### src/rtl/mbldcm_startup_sequencer_if.sv
// Control and status bundle between the startup sequencer and its supervisor.
// The supervisor drives the requests and configuration; the sequencer drives the motor-core controls.
interface mbldcm_startup_sequencer_if #(
  parameter int unsigned pDutyWidth = 33
);
  logic                  iStart;
  logic                  iStopReq;
  logic                  iAbort;
  logic [31:0]           iStartDiv;
  logic [31:0]           iTargetDiv;
  logic [31:0]           iDivStep;
  logic [pDutyWidth-1:0] iAlignDuty;
  logic [pDutyWidth-1:0] iRunDuty;
  logic [15:0]           iStepInterval;

  logic                  oEnable;
  logic                  oStop;
  logic [31:0]           oDiv;
  logic [pDutyWidth-1:0] oDuty;
  logic [2:0]            oPhaseUpdate;
  logic                  oLatchPhaseUpdate;
  logic [2:0]            oState;
  logic                  oAtSpeed;

  modport master (
    output iStart, iStopReq, iAbort, iStartDiv, iTargetDiv, iDivStep,
    output iAlignDuty, iRunDuty, iStepInterval,
    input  oEnable, oStop, oDiv, oDuty, oPhaseUpdate, oLatchPhaseUpdate, oState, oAtSpeed
  );

  modport slave (
    input  iStart, iStopReq, iAbort, iStartDiv, iTargetDiv, iDivStep,
    input  iAlignDuty, iRunDuty, iStepInterval,
    output oEnable, oStop, oDiv, oDuty, oPhaseUpdate, oLatchPhaseUpdate, oState, oAtSpeed
  );
endinterface

### src/rtl/mbldcm_startup_sequencer.sv
// Brushless motor startup sequencer: rotor alignment, divider ramp to target speed, run, and a
// controlled coast-down of the duty. All outputs are registered.
module mbldcm_startup_sequencer #(
  parameter int unsigned pDutyWidth   = 33,
  parameter int unsigned pAlignCycles = 32'd100000
) (
  input logic                        iClock,
  input logic                        iReset,
  mbldcm_startup_sequencer_if.slave  bus
);

  typedef enum logic [2:0] {
    StIdle  = 3'd0,
    StAlign = 3'd1,
    StRamp  = 3'd2,
    StRun   = 3'd3,
    StCoast = 3'd4
  } state_e;

  localparam logic [31:0] AlignLast = (pAlignCycles == 0) ? 32'd0 : 32'(pAlignCycles - 1);
  localparam logic [pDutyWidth-1:0] DutyOne = pDutyWidth'(1);

  state_e                stateQ, stateD;
  logic                  enableQ, enableD;
  logic                  stopQ, stopD;
  logic [31:0]           divQ, divD;
  logic [pDutyWidth-1:0] dutyQ, dutyD;
  logic [2:0]            phaseQ, phaseD;
  logic                  latchQ, latchD;
  logic                  atSpeedQ, atSpeedD;
  logic [15:0]           timerQ, timerD;
  logic [31:0]           alignCntQ, alignCntD;

  logic [31:0]           shStartDivQ, shStartDivD;
  logic [31:0]           shTargetDivQ, shTargetDivD;
  logic [31:0]           shDivStepQ, shDivStepD;
  logic [pDutyWidth-1:0] shAlignDutyQ, shAlignDutyD;
  logic [pDutyWidth-1:0] shRunDutyQ, shRunDutyD;
  logic [15:0]           shIntervalQ, shIntervalD;

  logic [15:0] interval;
  logic [31:0] step;
  logic [31:0] rampGap;
  logic        timerDone;

  // Zero interval or step would stall the sequence, so both are treated as 1.
  assign interval  = (shIntervalQ == 16'd0) ? 16'd1 : shIntervalQ;
  assign step      = (shDivStepQ == 32'd0) ? 32'd1 : shDivStepQ;
  assign timerDone = (timerQ >= (interval - 16'd1));
  assign rampGap   = divQ - shTargetDivQ;

  always_comb begin
    stateD       = stateQ;
    enableD      = enableQ;
    stopD        = stopQ;
    divD         = divQ;
    dutyD        = dutyQ;
    phaseD       = phaseQ;
    latchD       = 1'b0;
    atSpeedD     = atSpeedQ;
    timerD       = timerQ;
    alignCntD    = alignCntQ;
    shStartDivD  = shStartDivQ;
    shTargetDivD = shTargetDivQ;
    shDivStepD   = shDivStepQ;
    shAlignDutyD = shAlignDutyQ;
    shRunDutyD   = shRunDutyQ;
    shIntervalD  = shIntervalQ;

    if (bus.iAbort) begin
      stateD   = StIdle;
      enableD  = 1'b0;
      stopD    = 1'b1;
      dutyD    = '0;
      atSpeedD = 1'b0;
    end else if (bus.iStopReq && (stateQ inside {StAlign, StRamp, StRun})) begin
      stateD   = StCoast;
      stopD    = 1'b0;
      atSpeedD = 1'b0;
    end else begin
      case (stateQ)
        StIdle: begin
          if (bus.iStart) begin
            shStartDivD  = bus.iStartDiv;
            shTargetDivD = bus.iTargetDiv;
            shDivStepD   = bus.iDivStep;
            shAlignDutyD = bus.iAlignDuty;
            shRunDutyD   = bus.iRunDuty;
            shIntervalD  = bus.iStepInterval;
            stateD       = StAlign;
            enableD      = 1'b1;
            stopD        = 1'b1;
            dutyD        = bus.iAlignDuty;
            phaseD       = 3'd0;
            latchD       = 1'b1;
          end
        end
        StAlign: begin
          dutyD = shAlignDutyQ;
          if (alignCntQ >= AlignLast) begin
            stateD = StRamp;
            stopD  = 1'b0;
            dutyD  = shRunDutyQ;
            divD   = (shStartDivQ > shTargetDivQ) ? shStartDivQ : shTargetDivQ;
          end else begin
            alignCntD = alignCntQ + 32'd1;
          end
        end
        StRamp: begin
          if (divQ == shTargetDivQ) begin
            stateD   = StRun;
            atSpeedD = 1'b1;
          end else if (timerDone) begin
            // Saturate at the target instead of stepping past it.
            divD   = (rampGap <= step) ? shTargetDivQ : (divQ - step);
            timerD = '0;
          end else begin
            timerD = timerQ + 16'd1;
          end
        end
        StRun: begin
          atSpeedD = 1'b1;
        end
        StCoast: begin
          if (dutyQ == '0) begin
            stateD  = StIdle;
            enableD = 1'b0;
            stopD   = 1'b1;
          end else if (timerDone) begin
            dutyD  = dutyQ - DutyOne;
            timerD = '0;
          end else begin
            timerD = timerQ + 16'd1;
          end
        end
        default: begin
          stateD  = StIdle;
          enableD = 1'b0;
          stopD   = 1'b1;
          dutyD   = '0;
        end
      endcase
    end

    if (stateD != stateQ) begin
      timerD    = '0;
      alignCntD = '0;
    end
  end

  always_ff @(posedge iClock) begin
    if (iReset) begin
      stateQ       <= StIdle;
      enableQ      <= 1'b0;
      stopQ        <= 1'b1;
      divQ         <= '0;
      dutyQ        <= '0;
      phaseQ       <= '0;
      latchQ       <= 1'b0;
      atSpeedQ     <= 1'b0;
      timerQ       <= '0;
      alignCntQ    <= '0;
      shStartDivQ  <= '0;
      shTargetDivQ <= '0;
      shDivStepQ   <= '0;
      shAlignDutyQ <= '0;
      shRunDutyQ   <= '0;
      shIntervalQ  <= '0;
    end else begin
      stateQ       <= stateD;
      enableQ      <= enableD;
      stopQ        <= stopD;
      divQ         <= divD;
      dutyQ        <= dutyD;
      phaseQ       <= phaseD;
      latchQ       <= latchD;
      atSpeedQ     <= atSpeedD;
      timerQ       <= timerD;
      alignCntQ    <= alignCntD;
      shStartDivQ  <= shStartDivD;
      shTargetDivQ <= shTargetDivD;
      shDivStepQ   <= shDivStepD;
      shAlignDutyQ <= shAlignDutyD;
      shRunDutyQ   <= shRunDutyD;
      shIntervalQ  <= shIntervalD;
    end
  end

  assign bus.oState            = stateQ;
  assign bus.oEnable           = enableQ;
  assign bus.oStop             = stopQ;
  assign bus.oDiv              = divQ;
  assign bus.oDuty             = dutyQ;
  assign bus.oPhaseUpdate      = phaseQ;
  assign bus.oLatchPhaseUpdate = latchQ;
  assign bus.oAtSpeed          = atSpeedQ;

endmodule

### src/flat_wrapper.sv
// flat-port wrapper written by rule: the top's interface ports become plain ports
module mbldcm_startup_sequencer_flat 
#(
  parameter int unsigned pDutyWidth   = 33,
  parameter int unsigned pAlignCycles = 32'd100000
)
  (iClock, iReset, bus_iStart, bus_iStopReq, bus_iAbort, bus_iStartDiv, bus_iTargetDiv, bus_iDivStep, bus_iAlignDuty, bus_iRunDuty, bus_iStepInterval, bus_oEnable, bus_oStop, bus_oDiv, bus_oDuty, bus_oPhaseUpdate, bus_oLatchPhaseUpdate, bus_oState, bus_oAtSpeed);
  mbldcm_startup_sequencer_if #(.pDutyWidth(pDutyWidth)) bus_i ();
  input logic iClock;
  input logic iReset;
  input wire logic [$bits(bus_i.iStart)-1:0] bus_iStart;
  input wire logic [$bits(bus_i.iStopReq)-1:0] bus_iStopReq;
  input wire logic [$bits(bus_i.iAbort)-1:0] bus_iAbort;
  input wire logic [$bits(bus_i.iStartDiv)-1:0] bus_iStartDiv;
  input wire logic [$bits(bus_i.iTargetDiv)-1:0] bus_iTargetDiv;
  input wire logic [$bits(bus_i.iDivStep)-1:0] bus_iDivStep;
  input wire logic [$bits(bus_i.iAlignDuty)-1:0] bus_iAlignDuty;
  input wire logic [$bits(bus_i.iRunDuty)-1:0] bus_iRunDuty;
  input wire logic [$bits(bus_i.iStepInterval)-1:0] bus_iStepInterval;
  output wire logic [$bits(bus_i.oEnable)-1:0] bus_oEnable;
  output wire logic [$bits(bus_i.oStop)-1:0] bus_oStop;
  output wire logic [$bits(bus_i.oDiv)-1:0] bus_oDiv;
  output wire logic [$bits(bus_i.oDuty)-1:0] bus_oDuty;
  output wire logic [$bits(bus_i.oPhaseUpdate)-1:0] bus_oPhaseUpdate;
  output wire logic [$bits(bus_i.oLatchPhaseUpdate)-1:0] bus_oLatchPhaseUpdate;
  output wire logic [$bits(bus_i.oState)-1:0] bus_oState;
  output wire logic [$bits(bus_i.oAtSpeed)-1:0] bus_oAtSpeed;
  assign bus_i.iStart = bus_iStart;
  assign bus_i.iStopReq = bus_iStopReq;
  assign bus_i.iAbort = bus_iAbort;
  assign bus_i.iStartDiv = bus_iStartDiv;
  assign bus_i.iTargetDiv = bus_iTargetDiv;
  assign bus_i.iDivStep = bus_iDivStep;
  assign bus_i.iAlignDuty = bus_iAlignDuty;
  assign bus_i.iRunDuty = bus_iRunDuty;
  assign bus_i.iStepInterval = bus_iStepInterval;
  assign bus_oEnable = bus_i.oEnable;
  assign bus_oStop = bus_i.oStop;
  assign bus_oDiv = bus_i.oDiv;
  assign bus_oDuty = bus_i.oDuty;
  assign bus_oPhaseUpdate = bus_i.oPhaseUpdate;
  assign bus_oLatchPhaseUpdate = bus_i.oLatchPhaseUpdate;
  assign bus_oState = bus_i.oState;
  assign bus_oAtSpeed = bus_i.oAtSpeed;
  mbldcm_startup_sequencer #(.pDutyWidth(pDutyWidth), .pAlignCycles(pAlignCycles)) u_core (.iClock(iClock), .iReset(iReset), .bus(bus_i));
endmodule
### config.mk
export PLATFORM = ihp-sg13g2
export DESIGN_NAME = mbldcm_startup_sequencer_flat
export DESIGN_NICKNAME = d
export VERILOG_FILES = /design/src/rtl/mbldcm_startup_sequencer_if.sv /design/src/rtl/mbldcm_startup_sequencer.sv /design/src/flat_wrapper.sv
export SDC_FILE = /design/constraint.sdc
export NUM_CORES = 1
export LEC_CHECK = 0
export ABC_AREA = 0
export BUFFER_PORTS_ARGS = -buffer_cell sg13g2_buf_2
export CAP_MARGIN = 20
export CORE_MARGIN = 35
export CORE_UTILIZATION = 55
export DETAILED_ROUTE_END_ITERATION = 10
export PLACE_DENSITY = 0.76
export SLEW_MARGIN = 10
export SYNTH_ARGS = -nofsm -noshare
export SYNTH_HDL_FRONTEND = slang
export SYNTH_SLANG_ARGS = --single-unit
### constraint.sdc
create_clock -name iClock -period 3.5 [get_ports iClock]
set_input_delay 0.7 -clock iClock [delete_from_list [all_inputs] [get_ports iClock]]
set_output_delay 0.7 -clock iClock [all_outputs]
set_load 0.03 [all_outputs]
### ihp-sg13g2_excerpts/config.mk
# Some lines of ihp-sg13g2/config.mk
# A value set with ?= is a default, which the design's own settings replace.
export DONT_USE_CELLS += \
sg13g2_lgcp_1 \
sg13g2_sighold \
sg13g2_slgcp_1 \
sg13g2_dfrbp_2
export MIN_ROUTING_LAYER    ?= Metal2
export MAX_ROUTING_LAYER    ?= Metal5
### ihp-sg13g2_excerpts/tech.lef
# Some lines of ihp-sg13g2/lef/sg13g2_tech.lef
LAYER Metal2
  TYPE ROUTING ;
  DIRECTION VERTICAL ;
  PITCH 0.48 ;
  WIDTH 0.20 ;
END Metal2
LAYER Metal3
  TYPE ROUTING ;
  DIRECTION HORIZONTAL ;
  PITCH 0.42 ;
  WIDTH 0.20 ;
END Metal3
LAYER Metal4
  TYPE ROUTING ;
  DIRECTION VERTICAL ;
  PITCH 0.48 ;
  WIDTH 0.20 ;
END Metal4
LAYER Metal5
  TYPE ROUTING ;
  DIRECTION HORIZONTAL ;
  PITCH 0.42 ;
  WIDTH 0.20 ;
END Metal5
# Some lines of ihp-sg13g2/lef/sg13g2_stdcell.lef
SITE CoreSite
  CLASS CORE ;
  SIZE 0.48 BY 3.78 ;
END CoreSite
### ihp-sg13g2_excerpts/setRC.tcl
# Some lines of ihp-sg13g2/setRC.tcl
# kohm/um and pF/um, for estimates until the routed wires are extracted.
set_layer_rc -layer Metal2 -resistance 2.53519E-03 -capacitance 1.69121E-04
set_layer_rc -layer Metal3 -resistance 1.54329E-03 -capacitance 1.82832E-04
set_layer_rc -layer Metal4 -resistance 6.31424E-04 -capacitance 1.66454E-04
set_layer_rc -layer Metal5 -resistance 6.84051E-04 -capacitance 8.57431E-05
set_wire_rc -signal -resistance 2.07259E-03 -capacitance 1.73072E-04
set_wire_rc -clock -resistance 2.48603E-03 -capacitance 1.44812E-04
### ihp-sg13g2_excerpts/cells.lib
/* Excerpt of the cell library that the flow read, with its values unchanged. Cells: for some kinds
   of gate, the type with the most total area after synthesis (run 1). It also covers part of the
   worst setup path after synthesis (run 1). Delay tables are given for some arcs of that path, cut
   to the rows and columns near its slews and loads. Of an arc's conditions, only those that set its
   delay on the path are kept. Further tables are examples, with their first few index points only.
   Other cells, attributes and tables are omitted. */
/* ihp-sg13g2/lib/sg13g2_stdcell_typ_1p20V_25C.lib */
library (sg13g2_stdcell_typ_1p20V_25C) {
  delay_model : table_lookup;
  capacitive_load_unit (1,pf);
  leakage_power_unit : "1pW";
  time_unit : "1ns";
  voltage_unit : "1V";
  nom_temperature : 25;
  nom_voltage : 1.2;
  operating_conditions (sg13g2_stdcell_typ_1p20V_25C) {
    process : 1;
    temperature : 25;
    voltage : 1.2;
  }
  lu_table_template (TIMING_DELAY_7x7ds1) {
    variable_1 : input_net_transition;
    variable_2 : total_output_net_capacitance;
  }
  power_lut_template (passive_POWER_7x1ds1) {
    variable_1 : input_transition_time;
  }
  cell (sg13g2_a21oi_1) {
    area : 9.072;
    cell_leakage_power : 114.477;
    pin (Y) {
      direction : "output";
      function : "!((A1*A2)+B1)";
    }
    pin (A1) {
      direction : "input";
      capacitance : 0.00301392;
    }
    pin (A2) {
      direction : "input";
      capacitance : 0.00304949;
    }
    pin (B1) {
      direction : "input";
      capacitance : 0.00287829;
    }
  }
  cell (sg13g2_a221oi_1) {
    area : 14.5152;
    pin (Y) {
      direction : "output";
      function : "!((A1*A2)+(B1*B2)+C1)";
      timing () {
        related_pin : "B1";
        timing_sense : negative_unate;
        timing_type : combinational;
        when : "(A1 * !A2 * B2 * !C1)";
        cell_rise (TIMING_DELAY_7x7ds1) {
          index_1 ("0.0186, 0.0966, 0.174");
          index_2 ("0.001, 0.0234, 0.039");
          values ( \
            "0.0954356, 0.296232, 0.433787", \
            "0.122105, 0.32595, 0.464102", \
            "0.141586, 0.351917, 0.490416" \
          );
        }
      }
    }
    pin (A1) {
      direction : "input";
      capacitance : 0.00296655;
    }
    pin (A2) {
      direction : "input";
      capacitance : 0.00300247;
    }
    pin (B1) {
      direction : "input";
      capacitance : 0.00292453;
    }
    pin (B2) {
      direction : "input";
      capacitance : 0.00302059;
    }
    pin (C1) {
      direction : "input";
      capacitance : 0.0028559;
    }
  }
  cell (sg13g2_and4_1) {
    area : 14.5152;
    pin (X) {
      direction : "output";
      function : "(A*B*C*D)";
      timing () {
        related_pin : "C";
        timing_sense : positive_unate;
        timing_type : combinational;
        cell_fall (TIMING_DELAY_7x7ds1) {
          index_1 ("0.0186, 0.0966, 0.174");
          index_2 ("0.001, 0.0234, 0.039");
          values ( \
            "0.072987, 0.131599, 0.166804", \
            "0.111721, 0.171103, 0.206437", \
            "0.138432, 0.19938, 0.234746" \
          );
        }
      }
    }
    pin (A) {
      direction : "input";
      capacitance : 0.00236977;
    }
    pin (B) {
      direction : "input";
      capacitance : 0.00249579;
    }
    pin (C) {
      direction : "input";
      capacitance : 0.00249119;
    }
    pin (D) {
      direction : "input";
      capacitance : 0.00249915;
    }
  }
  cell (sg13g2_buf_1) {
    area : 7.2576;
    cell_leakage_power : 110.317;
    pin (X) {
      direction : "output";
      function : "A";
    }
    pin (A) {
      direction : "input";
      capacitance : 0.00226339;
    }
  }
  cell (sg13g2_buf_4) {
    area : 14.5152;
    pin (X) {
      direction : "output";
      function : "A";
      timing () {
        related_pin : "A";
        timing_sense : positive_unate;
        timing_type : combinational;
        cell_fall (TIMING_DELAY_7x7ds1) {
          index_1 ("0.0186, 0.0966");
          index_2 ("0.001, 0.0936");
          values ( \
            "0.0624446, 0.126646", \
            "0.0998451, 0.165055" \
          );
        }
      }
    }
    pin (A) {
      direction : "input";
      capacitance : 0.00370215;
    }
  }
  cell (sg13g2_dfrbpq_1) {
    area : 48.9888;
    cell_leakage_power : 510.516;
    pin (Q) {
      direction : "output";
      function : "IQ";
    }
    pin (CLK) {
      direction : "input";
      capacitance : 0.00276968;
      internal_power () {
        rise_power (passive_POWER_7x1ds1) {
          index_1 ("0.0186, 0.0966, 0.174");
          values ( \
            "0.0110468, 0.0106605, 0.0106869" \
          );
        }
      }
    }
    pin (D) {
      direction : "input";
      capacitance : 0.00141962;
    }
    pin (RESET_B) {
      direction : "input";
      capacitance : 0.00508666;
    }
    ff (IQ,IQN) {
      clear : "RESET_B'";
      clocked_on : "CLK";
      next_state : "D";
    }
  }
  cell (sg13g2_nand2_1) {
    area : 7.2576;
    cell_leakage_power : 81.2456;
    pin (Y) {
      direction : "output";
      function : "!(A*B)";
    }
    pin (A) {
      direction : "input";
      capacitance : 0.00288593;
    }
    pin (B) {
      direction : "input";
      capacitance : 0.00297812;
    }
  }
  cell (sg13g2_nand3_1) {
    area : 9.072;
    pin (Y) {
      direction : "output";
      function : "!(A*B*C)";
      timing () {
        related_pin : "C";
        timing_sense : negative_unate;
        timing_type : combinational;
        cell_fall (TIMING_DELAY_7x7ds1) {
          index_1 ("0.0966, 0.174, 0.3294");
          index_2 ("0.001, 0.0234");
          values ( \
            "0.0828929, 0.223763", \
            "0.099889, 0.250183", \
            "0.123249, 0.295429" \
          );
        }
      }
    }
    pin (A) {
      direction : "input";
      capacitance : 0.00287977;
    }
    pin (B) {
      direction : "input";
      capacitance : 0.00300949;
    }
    pin (C) {
      direction : "input";
      capacitance : 0.00297917;
    }
  }
  cell (sg13g2_nor2_2) {
    area : 10.8864;
    pin (Y) {
      direction : "output";
      function : "!(A+B)";
      timing () {
        related_pin : "A";
        timing_sense : negative_unate;
        timing_type : combinational;
        cell_rise (TIMING_DELAY_7x7ds1) {
          index_1 ("0.0186, 0.0966");
          index_2 ("0.001, 0.0234, 0.039");
          values ( \
            "0.0393946, 0.106203, 0.15156", \
            "0.0627281, 0.136898, 0.183051" \
          );
        }
      }
    }
    pin (A) {
      direction : "input";
      capacitance : 0.00580332;
    }
    pin (B) {
      direction : "input";
      capacitance : 0.00560432;
    }
  }
}
Cells and area after synthesis (run 1), for the excerpt's cell types
- cells by type (cell type ; count ; area (µm²)):
    dfrbpq_1 ; 298 ; 14598.7
    nand2_1 ; 550 ; 3991.7
    a21oi_1 ; 335 ; 3039.1
    buf_1 ; 252 ; 1828.9
    a221oi_1 ; 69 ; 1001.5
    nand3_1 ; 79 ; 716.7
    and4_1 ; 25 ; 362.9
    buf_4 ; 22 ; 319.3
    nor2_2 ; 4 ; 43.5
    other types (30) ; 1426 ; 14629.6
    all cells ; 3060 ; 40532.0

Slew, load and delay along the worst setup path after synthesis (run 1)
OpenSTA, ideal clock, no wires.
- kind: register -> register
- launch clock arrival: 0.0000 ns
- arcs (cell type ; arc ; edges ; slew at the input (ns) ; fanout ; output load (pF) ; arc delay (ns) ; arrival at the output (ns)):
    dfrbpq_1 ; CLK to Q ; rise to rise ; 0.0000 ; 2 ; 0.0387 ; 0.2549 ; 0.2549
    buf_8 ; A to X ; rise to rise ; 0.1644 ; 8 ; 0.0254 ; 0.1252 ; 0.3801
    xnor2_1 ; A to Y ; rise to rise ; 0.0329 ; 1 ; 0.0027 ; 0.0837 ; 0.4638
    buf_2 ; A to X ; rise to rise ; 0.0539 ; 7 ; 0.0197 ; 0.1018 ; 0.5656
    nand4_1 ; B to Y ; rise to fall ; 0.0524 ; 1 ; 0.0036 ; 0.1030 ; 0.6686
    buf_4 ; A to X ; fall to fall ; 0.0894 ; 4 ; 0.0147 ; 0.1060 ; 0.7746
    nor4_2 ; A to Y ; fall to rise ; 0.0287 ; 3 ; 0.0088 ; 0.1613 ; 0.9359
    nand3_1 ; C to Y ; rise to fall ; 0.1372 ; 1 ; 0.0036 ; 0.1084 ; 1.0442
    buf_4 ; A to X ; fall to fall ; 0.0628 ; 6 ; 0.0173 ; 0.0950 ; 1.1393
    nand4_1 ; D to Y ; fall to rise ; 0.0296 ; 1 ; 0.0087 ; 0.0621 ; 1.2014
    buf_8 ; A to X ; rise to rise ; 0.0616 ; 7 ; 0.0206 ; 0.0844 ; 1.2858
    a21oi_1 ; A1 to Y ; rise to fall ; 0.0258 ; 1 ; 0.0036 ; 0.0531 ; 1.3389
    [4 not listed] ; -- ; -- ; -- ; -- ; -- ; -- ; --
    nor4_1 ; D to Y ; fall to rise ; 0.0434 ; 2 ; 0.0058 ; 0.1372 ; 1.9015
    nand4_1 ; A to Y ; rise to fall ; 0.1606 ; 1 ; 0.0028 ; 0.1142 ; 2.0156
    a21o_1 ; A2 to X ; fall to fall ; 0.0909 ; 2 ; 0.0057 ; 0.1431 ; 2.1587
    a21o_2 ; A1 to X ; fall to fall ; 0.0357 ; 2 ; 0.0054 ; 0.1302 ; 2.2889
    and4_1 ; C to X ; fall to fall ; 0.0345 ; 1 ; 0.0084 ; 0.1004 ; 2.3893
    buf_8 ; A to X ; fall to fall ; 0.0404 ; 6 ; 0.0233 ; 0.0813 ; 2.4706
    a21o_1 ; A1 to X ; fall to fall ; 0.0250 ; 1 ; 0.0084 ; 0.1156 ; 2.5862
    buf_8 ; A to X ; fall to fall ; 0.0435 ; 7 ; 0.0305 ; 0.0854 ; 2.6716
    nor2_2 ; A to Y ; fall to rise ; 0.0278 ; 2 ; 0.0138 ; 0.0808 ; 2.7524
    buf_8 ; A to X ; rise to rise ; 0.0754 ; 10 ; 0.0435 ; 0.1002 ; 2.8526
    mux2_1 ; S to X ; rise to fall ; 0.0372 ; 1 ; 0.0029 ; 0.1523 ; 3.0048
    a221oi_1 ; B1 to Y ; fall to rise ; 0.0357 ; 1 ; 0.0014 ; 0.1050 ; 3.1098
- arrival: 3.1098 ns
- data required time: 3.3618 ns
- slack: 0.2520 ns

==> results of run 1 <==
[flip-flops by register name, indices dropped and copies added, names as in the netlist, 3 cells and up]
signal,flops
u_core.alignCntQ,32
u_core.shAlignDutyQ,33
u_core.timerQ,16
u_core.shStartDivQ,32
u_core.bus.oState,3
u_core.shRunDutyQ,33
u_core.shDivStepQ,32
u_core.bus.oDiv,32
u_core.shTargetDivQ,32
u_core.bus.oDuty,33
u_core.shIntervalQ,16
[cells by family (layout without fill, tap and decap cells)]
family	after synthesis	count (layout)	share of synthesized area
compound gates	708	708	0.175
other cells	2	301	0.000358
mux	71	71	0.0318
buf+inv	463	772	0.0902
simple gates	1362	1362	0.286
xor+xnor	156	156	0.0559
flops	298	298	0.360
[synthesized netlist by cell type (all sizes together)]
library cell  count
o21ai           199
nand2           550
nand3b           10
nand4            42
nor2            221
or2              30
nand3            79
and2             53
a22oi            45
inv             114
nor2b            70
a21o             53
dfrbpq          298
mux2             71
a221oi           69
nand2b           90
xor2             53
nor4             52
or3              12
tielo             1
nor3             97
a21oi           342
tiehi             1
xnor2           103
and4             25
or4              11
and3             20
buf             349
[through the flow]
step / setup slack (ps) / instance area, sq um / utilization / power, W / cells
global route: -259 / 47100 / 0.648 / 0.00960 / 3668
detailed placement: -241 / 44300 / 0.609 / 0.00630 / 3578
global placement: -137 / 44300 / 0.609 / 0.00626 / 3578
CTS: -9.61 / 46600 / 0.640 / 0.00925 / 3639
floorplan: 252 / 42700 / - / 0.00589 / 3359
finish: -1.30 / 47100 / 0.648 / 0.00932 / 3668
[power breakdown]
| part | internal, W | switching (W) |
|---|---|---|
| sequential | 0.00476 | 0.0000857 |
| combinational | 0.000596 | 0.000927 |
| clock | 0.00188 | 0.00107 |
| total | 0.00724 | 0.00208 |
[layout make-up]
| type | instances | area, sq um |
|---|---|---|
| tie | 301 | 2180 |
| timing repair buffer | 608 | 5110 |
| fill | 3862 | 25700 |
| sequential | 298 | 14600 |
| inverter | 114 | 624 |
| multi-input combinational | 2297 | 22500 |
| clock buffer | 50 | 2070 |
[worst paths after layout]
kind,endpoint,slack [ps],cells past startpoint
setup / recovery,u_core.bus.oDiv[20],-1,26
hold / removal,u_core.alignCntQ[21],270,1
setup reg to reg,u_core.bus.oDiv[20],-1,26
hold reg to reg,u_core.alignCntQ[21],270,1
[per-layer routing]
metal   track usage  share of wire
Metal4      0.00865          0.085
Metal5            0         0.0015
Metal3        0.180           0.43
Metal2        0.287           0.48
[placed cells by master, fill, tap and decap left out, types with 53 or more instances in the layout]
cell	count
o21ai_1	199
nor3_1	85
xnor2_1	103
nand2b_1	89
inv_1	112
tiehi	298
a21oi_1	331
buf_1	308
nor2_1	216
xor2_1	53
buf_2	286
a221oi_1	69
mux2_1	71
nand3_1	79
nand2_1	549
nor2b_1	68
dfrbpq_1	293
[timing repair]
action                     CTS  global route
hold buffers                 0             0
gates resized for setup     17            54
pin swaps                    8            51
setup buffers               11            30
setup endpoints to repair   32           100
==> results.toml, run 1 <==
[routing]
vias = 23300
wirelength_metal2_microns = 52600
drcViolationCount = 0
postRouteAntennaNets = 0
avgRoutedWirePerCell_microns = 29.6
metal3_length_microns = 46500
routed_via_density = 6.35
drt-pass1-iter-count = 5
wl_microns = 109000
dr.first_iter.drc_count = 2087
wl_metal4_microns = 9280

[setup_path]
critPathSlowestCell = "and4_2"
path_delay_family = "simple AND/OR/NAND/NOR gates"
crit_arrival_ps = 3710
required_ps = 3710
cp_num_buf_inv = 8
worst-setup-path-type = "reg2reg"
slowest_delay_ps = 230
worstSetupStartpoint = "u_core.shTargetDivQ[7]"
cp_max_fo = 7
start_kind = "register"
critPathCaptureType = "register"
r2r_start = "u_core.shTargetDivQ[7]"

[cells_and_area]
nets = 3850
diodes = 0
area.growth.synth_to_final_pct = 16.3
layout-drive-gt1-share = 0.114

[logic_synthesis]
mappedNetlistArea_sq_mm = 0.0405
seq_area_frac_synth = 0.360
yosysTopAreaCellShare = 0.360
yosys.area.top_type = "dfrbpq_1"
synth_cell_type_count = 39
syn_area_per_cell_sq_um = 13.2
synth_cells = 3060
synth_seq_cells = 298
synthTopCellsByArea = "dfrbpq_1, nand2_1, a21oi_1, buf_1, o21ai_1"
synth_warnings = 1

[outcome]
failed_checks = "negative setup slack"
outcome = "finished, violations left"

[floorplan]
die_h_microns = 341
start_util = 0.557
die_area_sq_mm = 0.117
die_width_microns = 341
coreArea_sq_mm = 0.0728
rows = 71
tap-cell-count = 0
num_io_pins = 258

[sta]
worst_pin_slew_ps = 583
hold_viol_final = 0
rsz0062_at_grt = "true"
fin_crit_ps = 3500
max_slew_margin = 0.767
fmax_mhz = 286
drv_slew = 0
finClkSkew_ps = 24.6
drv_fanout = 0
setup_viol = 1
whs_ps = 270
fin_crit_sh = 1.00
fin_ws_ps = -1.30
setup_tns_ps = -1.30

[min_path]
hold_path_class = "reg2reg"
hold_start = "u_core.alignCntQ[21]"

[cts]
h-tree-depth = 3
clock_latency_ps = 340
clkTransAtPathRegs_ps = 30
clockRootBuffer = "buf_8"
numCtsBuffers = 47
cts_tree = "built"
cts.sinks = 298
cts_buffer_depth = 3

[placement]
place_congestion = 0.562
hpwl_microns = 89700
portBuffers = 254

[power_and_ir_drop]
powerDensity_mw_per_mm2 = 198
p_leak_nw = 1830
peakVddDrop_uv = 14800

[job]
max-cap-violations = 0

[grt]
grt_pass1_wl_microns = 160000
grt_max_degree = 9
grtUsageTotal = 0.116
grt_pass1_vias = 22200
grt_antenna_before_repair = 0
gr-total-overflow = 0
Note: power is estimated with default switching activity, not from simulation.
==> run 2, diff against run 1 <==
CTS_BUF_LIST = sg13g2_buf_4   (was unset)
==> results.toml, run 2 (synthesized netlist as in run 1, its figures left out) <==
[power_and_ir_drop]
p_switching_w = 0.00193
p_sw_frac = 0.242
power_frac_clock = 0.207
power.internal_w = 0.00605
peakVddDrop_uv = 7210
pwr-share-seq = 0.604
p_leak_nw = 1840
power.total_w = 0.00798
power_frac_comb = 0.189
powerDensity_mw_per_mm2 = 173

[routing]
postRouteAntennaNets = 0
metal3_length_microns = 46400
wl_metal4_microns = 9060
routed_via_density = 6.30
drt-pass1-iter-count = 5
avgRoutedWirePerCell_microns = 29.1
drcViolationCount = 0
wl_microns = 108000
dr.first_iter.drc_count = 2062
wirelength_metal2_microns = 52400
vias = 23400

[cts]
clockRootBuffer = "buf_4"
clock_latency_ps = 470
cts.sinks = 298
clkTransAtPathRegs_ps = 50
cts_tree = "built"
numCtsBuffers = 63
h-tree-depth = 3
cts_buffer_depth = 3
cts_hold_buffers = 0

[floorplan]
start_util = 0.557
num_io_pins = 258
die_width_microns = 341
die_area_sq_mm = 0.117
tap-cell-count = 0
coreArea_sq_mm = 0.0728
rows = 71
die_h_microns = 341

[sta]
rsz0062_at_grt = "true"
setup_viol = 14
hold_viol_final = 0
max_slew_margin = 0.784
fin_crit_sh = 1.01
whs_ps = 276
drv_slew = 0
fin_crit_ps = 3540
fmax_mhz = 282
drv_fanout = 0
worst_pin_slew_ps = 542
setup_tns_ps = -223
finClkSkew_ps = 48.8
fin_ws_ps = -41.0

[cells_and_area]
stdcell_area_sq_mm = 0.0462
area.growth.synth_to_final_pct = 13.9
layout_common_cells = "nand2_1, a21oi_1, buf_1"
diodes = 0
nets = 3862
layout-drive-gt1-share = 0.120
final_common_cell = "nand2_1"

[setup_path]
critPathCaptureType = "register"
crit_chain = "nand2b_2, a221oi_1, buf_2, or3_1, nand3_1, buf_1, a21o_1, a221oi_1, buf_2, and3_1, and4_1, nand4_1, buf_2, buf_1, nor3_2, nand4_1, a21o_1, a21o_1, and4_2, a21o_1, nor2_2, buf_4, mux2_1, a221oi_1"
slowest_delay_ps = 220
required_ps = 3830
cp_max_fo = 6
worst-setup-path-type = "reg2reg"
start_kind = "register"
cp_common_cell = "a21o_1"
crit_arrival_ps = 3870
critPathSlowestCell = "nand4_1"

[placement]
portBuffers = 254
hpwl_microns = 89700
placedInstanceArea_sq_mm = 0.0443
place_congestion = 0.562
dpl_worst_slack_ps = -241

[grt]
grtUsageTotal = 0.116
gr-total-overflow = 0
metal2_usage = 0.286
grt_pass1_wl_microns = 159000
grt_pass1_vias = 22200
busiest_layer = "Metal2"
grt_max_degree = 9
grtUsagemetal4 = 0.00808
metal3_usage = 0.180
grt_antenna_before_repair = 0

[min_path]
hold_path_class = "reg2reg"

[outcome]
outcome = "finished, violations left"
failed_checks = "negative setup slack"

[job]
max-cap-violations = 0
## run 2: cell types whose count changed in the layout (fill, tap and decap cells not counted), moves of 4 or more
cell    change
inv_1      +26
inv_2      +10
buf_2       +4
buf_16     -41
buf_4      +66
buf_8      -12
buf_1       -6
## run 2: worst max-delay path: cells and delay by family (launching register included)
family,cells,cell delay [ps]
AO/OA/AOI/OAI,7,950
flip-flops,1,200
multiplexers,1,170
buffers and inverters,6,730
AND/OR/NAND/NOR,10,1370
## run 2: worst paths after layout
kind	endpoint	slack [ps]	startpoint	cells past startpoint
worst max-delay path	u_core.bus.oDiv[23]	-40	u_core.shTargetDivQ[1]	24
worst min-delay path	u_core.alignCntQ[21]	280	u_core.alignCntQ[21]	1
worst max register to register	u_core.bus.oDiv[23]	-40	u_core.shTargetDivQ[1]	24
worst min register to register	u_core.alignCntQ[21]	280	u_core.alignCntQ[21]	1
## run 2: per-layer routing
metal,share of wire,vias up
Metal5,0.0024,-
Metal4,0.084,45
Metal3,0.43,1206
Metal2,0.48,10600
Metal1,-,11500
## run 2: area by class of cell
cell class | count | area [sq um]
flip-flops and latches | 298 | 14600
tie cells | 301 | 2180
inverters | 114 | 628
repair buffers | 604 | 5050
multi-input cells | 2297 | 22500
clock inverters | 39 | 243
clock buffers | 65 | 943
fillers | 3991 | 26600
## run 2: per-stage QoR
stage,util,cells
floorplan,-,3359
global placement,0.609,3578
detailed placement,0.609,3578
CTS,0.627,3690
global route,0.634,3718
finish,0.634,3718
## run 2: repair_timing
item                       4_1_cts  5_1_grt
pin swaps                        5       45
setup endpoints to repair       36       85
setup buffers                    8       29
gates resized for setup         18       54
## run 2: power groups by stage
| stage | clock [W] | sequential [W] | combinational, W |
|---|---|---|---|
| detailed placement | 0 | 0.00488 | 0.00142 |
| CTS | 0.00165 | 0.00482 | 0.00145 |
| floorplan | 0 | 0.00484 | 0.00105 |
| finish | 0.00165 | 0.00482 | 0.00151 |
| global route | 0.00179 | 0.00482 | 0.00164 |
| global placement | 0 | 0.00488 | 0.00138 |
==> run 3, diff against run 2 <==
PLACE_DENSITY = 0.79   (was 0.76)
clock period = 3.25 ns   (was 3.5 ns; I/O delays follow)
==> results.toml, run 3 (synthesized netlist as in run 1, its figures left out) <==
[outcome]
outcome = "finished, violations left"
failed_checks = "negative setup slack"

[placement]
portBuffers = 254
hpwl_microns = 93100
dpl_worst_slack_ps = -522
place_congestion = 0.567

[grt]
grtUsageTotal = 0.121
grt_pass1_vias = 23300
grt_pass1_wl_microns = 167000
gr-total-overflow = 0
grt_max_degree = 9
grt_antenna_before_repair = 0

[cells_and_area]
finish.utilization = 0.655
area.growth.synth_to_final_pct = 17.6
diodes = 0
final_common_cell = "nand2_1"
layout_common_cells = "nand2_1, buf_1, a21oi_1"
layout-drive-gt1-share = 0.123
nets = 4050
n_fill_cell = 3828

[cts]
cts_tree = "built"
clock_latency_ps = 470
h-tree-depth = 3
cts_buffer_depth = 3
clockRootBuffer = "buf_4"
clkTransAtPathRegs_ps = 50
numCtsBuffers = 65
cts.sinks = 298

[routing]
avgRoutedWirePerCell_microns = 28.9
dr.first_iter.drc_count = 2326
postRouteAntennaNets = 0
wl_microns = 113000
drcViolationCount = 0
vias = 24700
drt-pass1-iter-count = 7
routed_via_density = 6.32

[sta]
max_slew_margin = 0.661
rsz0062_at_grt = "true"
fin_crit_sh = 1.13
hold_viol_final = 0
drv_fanout = 0
drv_slew = 0
setup_viol = 32
fin_ws_ps = -415
fmax_mhz = 273
finClkSkew_ps = 58.5
worst_pin_slew_ps = 850
fin_crit_ps = 3670

[floorplan]
rows = 71
coreArea_sq_mm = 0.0728
die_h_microns = 341
die_area_sq_mm = 0.117
die_width_microns = 341
num_io_pins = 258
tap-cell-count = 0
start_util = 0.557

[setup_path]
crit_arrival_ps = 3980
critPathCaptureType = "register"
start_kind = "register"
worst-setup-path-type = "reg2reg"
cp_max_fo = 7
required_ps = 3570

[job]
max-cap-violations = 0

[power_and_ir_drop]
powerDensity_mw_per_mm2 = 183
power.total_w = 0.00874
peakVddDrop_uv = 4080
p_leak_nw = 1780

[min_path]
hold_path_class = "reg2reg"
-- run 3: changes by cell type in the layout (fill, tap and decap cells not counted), sizes merged --
cell and delta:
buf +186
-- run 3: power breakdown --
group / switching [W] / internal [W]
sequential: 0.0000824 / 0.00510
combinational: 0.00105 / 0.000704
clock: 0.00101 / 0.000789
-- run 3: layout make-up --
cell class | instances | area (sq um) | share of cell area
clock buffer | 65 | 943 | 0.0198
clock inverter | 39 | 267 | 0.00560
inverter | 114 | 624 | 0.0131
multi-input combinational | 2297 | 22500 | 0.471
sequential | 298 | 14600 | 0.307
tie | 301 | 2180 | 0.0458
timing repair buffer | 790 | 6570 | 0.138
-- run 3: stage by stage --
step	hold slack (ps)	cells	instance area, sq um	setup TNS (ps)
after global placement	263	3745	45700	-8310
final	276	3904	47700	-11580
after global routing	285	3904	47700	-18500
after detailed placement	267	3745	45700	-14550
after floorplan	254	3359	42700	0
after CTS	280	3884	47300	-8280
-- run 3: worst paths after layout --
check,startpoint,to,slack (ps),cells past startpoint
setup / recovery,u_core.shTargetDivQ[7],u_core.bus.oDiv[5],-420,25
hold / removal,u_core.alignCntQ[27],u_core.alignCntQ[27],280,1
setup reg to reg,u_core.shTargetDivQ[7],u_core.bus.oDiv[5],-420,25
hold reg to reg,u_core.alignCntQ[27],u_core.alignCntQ[27],280,1
-- run 3: per-layer routing --
| metal | wire (microns) | GRT usage | vias up |
|---|---|---|---|
| Metal5 | 403 | 0 | - |
| Metal4 | 11800 | 0.0141 | 55 |
| Metal3 | 47000 | 0.181 | 1563 |
| Metal2 | 53600 | 0.301 | 11200 |
| Metal1 | - | - | 11900 |
-- run 3: worst max-delay path: stages, from the launching register on --
cell      delay [ps]
dfrbpq_2         200
buf_1             90
xor2_1           150
nand3b_1         130
buf_1            130
or2_1            140
a21oi_1          130
nor3_1           210
buf_1            150
or4_1             90
nand4_1          170
a21oi_1          120
nand4_1          230
buf_4            150
nor4_2           160
nor4_2            80
o21ai_1          140
a21o_1           150
and4_2           220
buf_1            110
buf_8             80
a21oi_2           60
and2_2           110
buf_8            100
mux2_1           120
o21ai_1          100
-- run 3: timing repair --
| item | in CTS | in global routing |
|---|---|---|
| setup buffers | 35 | 25 |
| resized for setup | 35 | 40 |
| hold buffers | 0 | 0 |
| endpoints found under the setup margin | 47 | 72 |
| pin swaps | 33 | 50 |
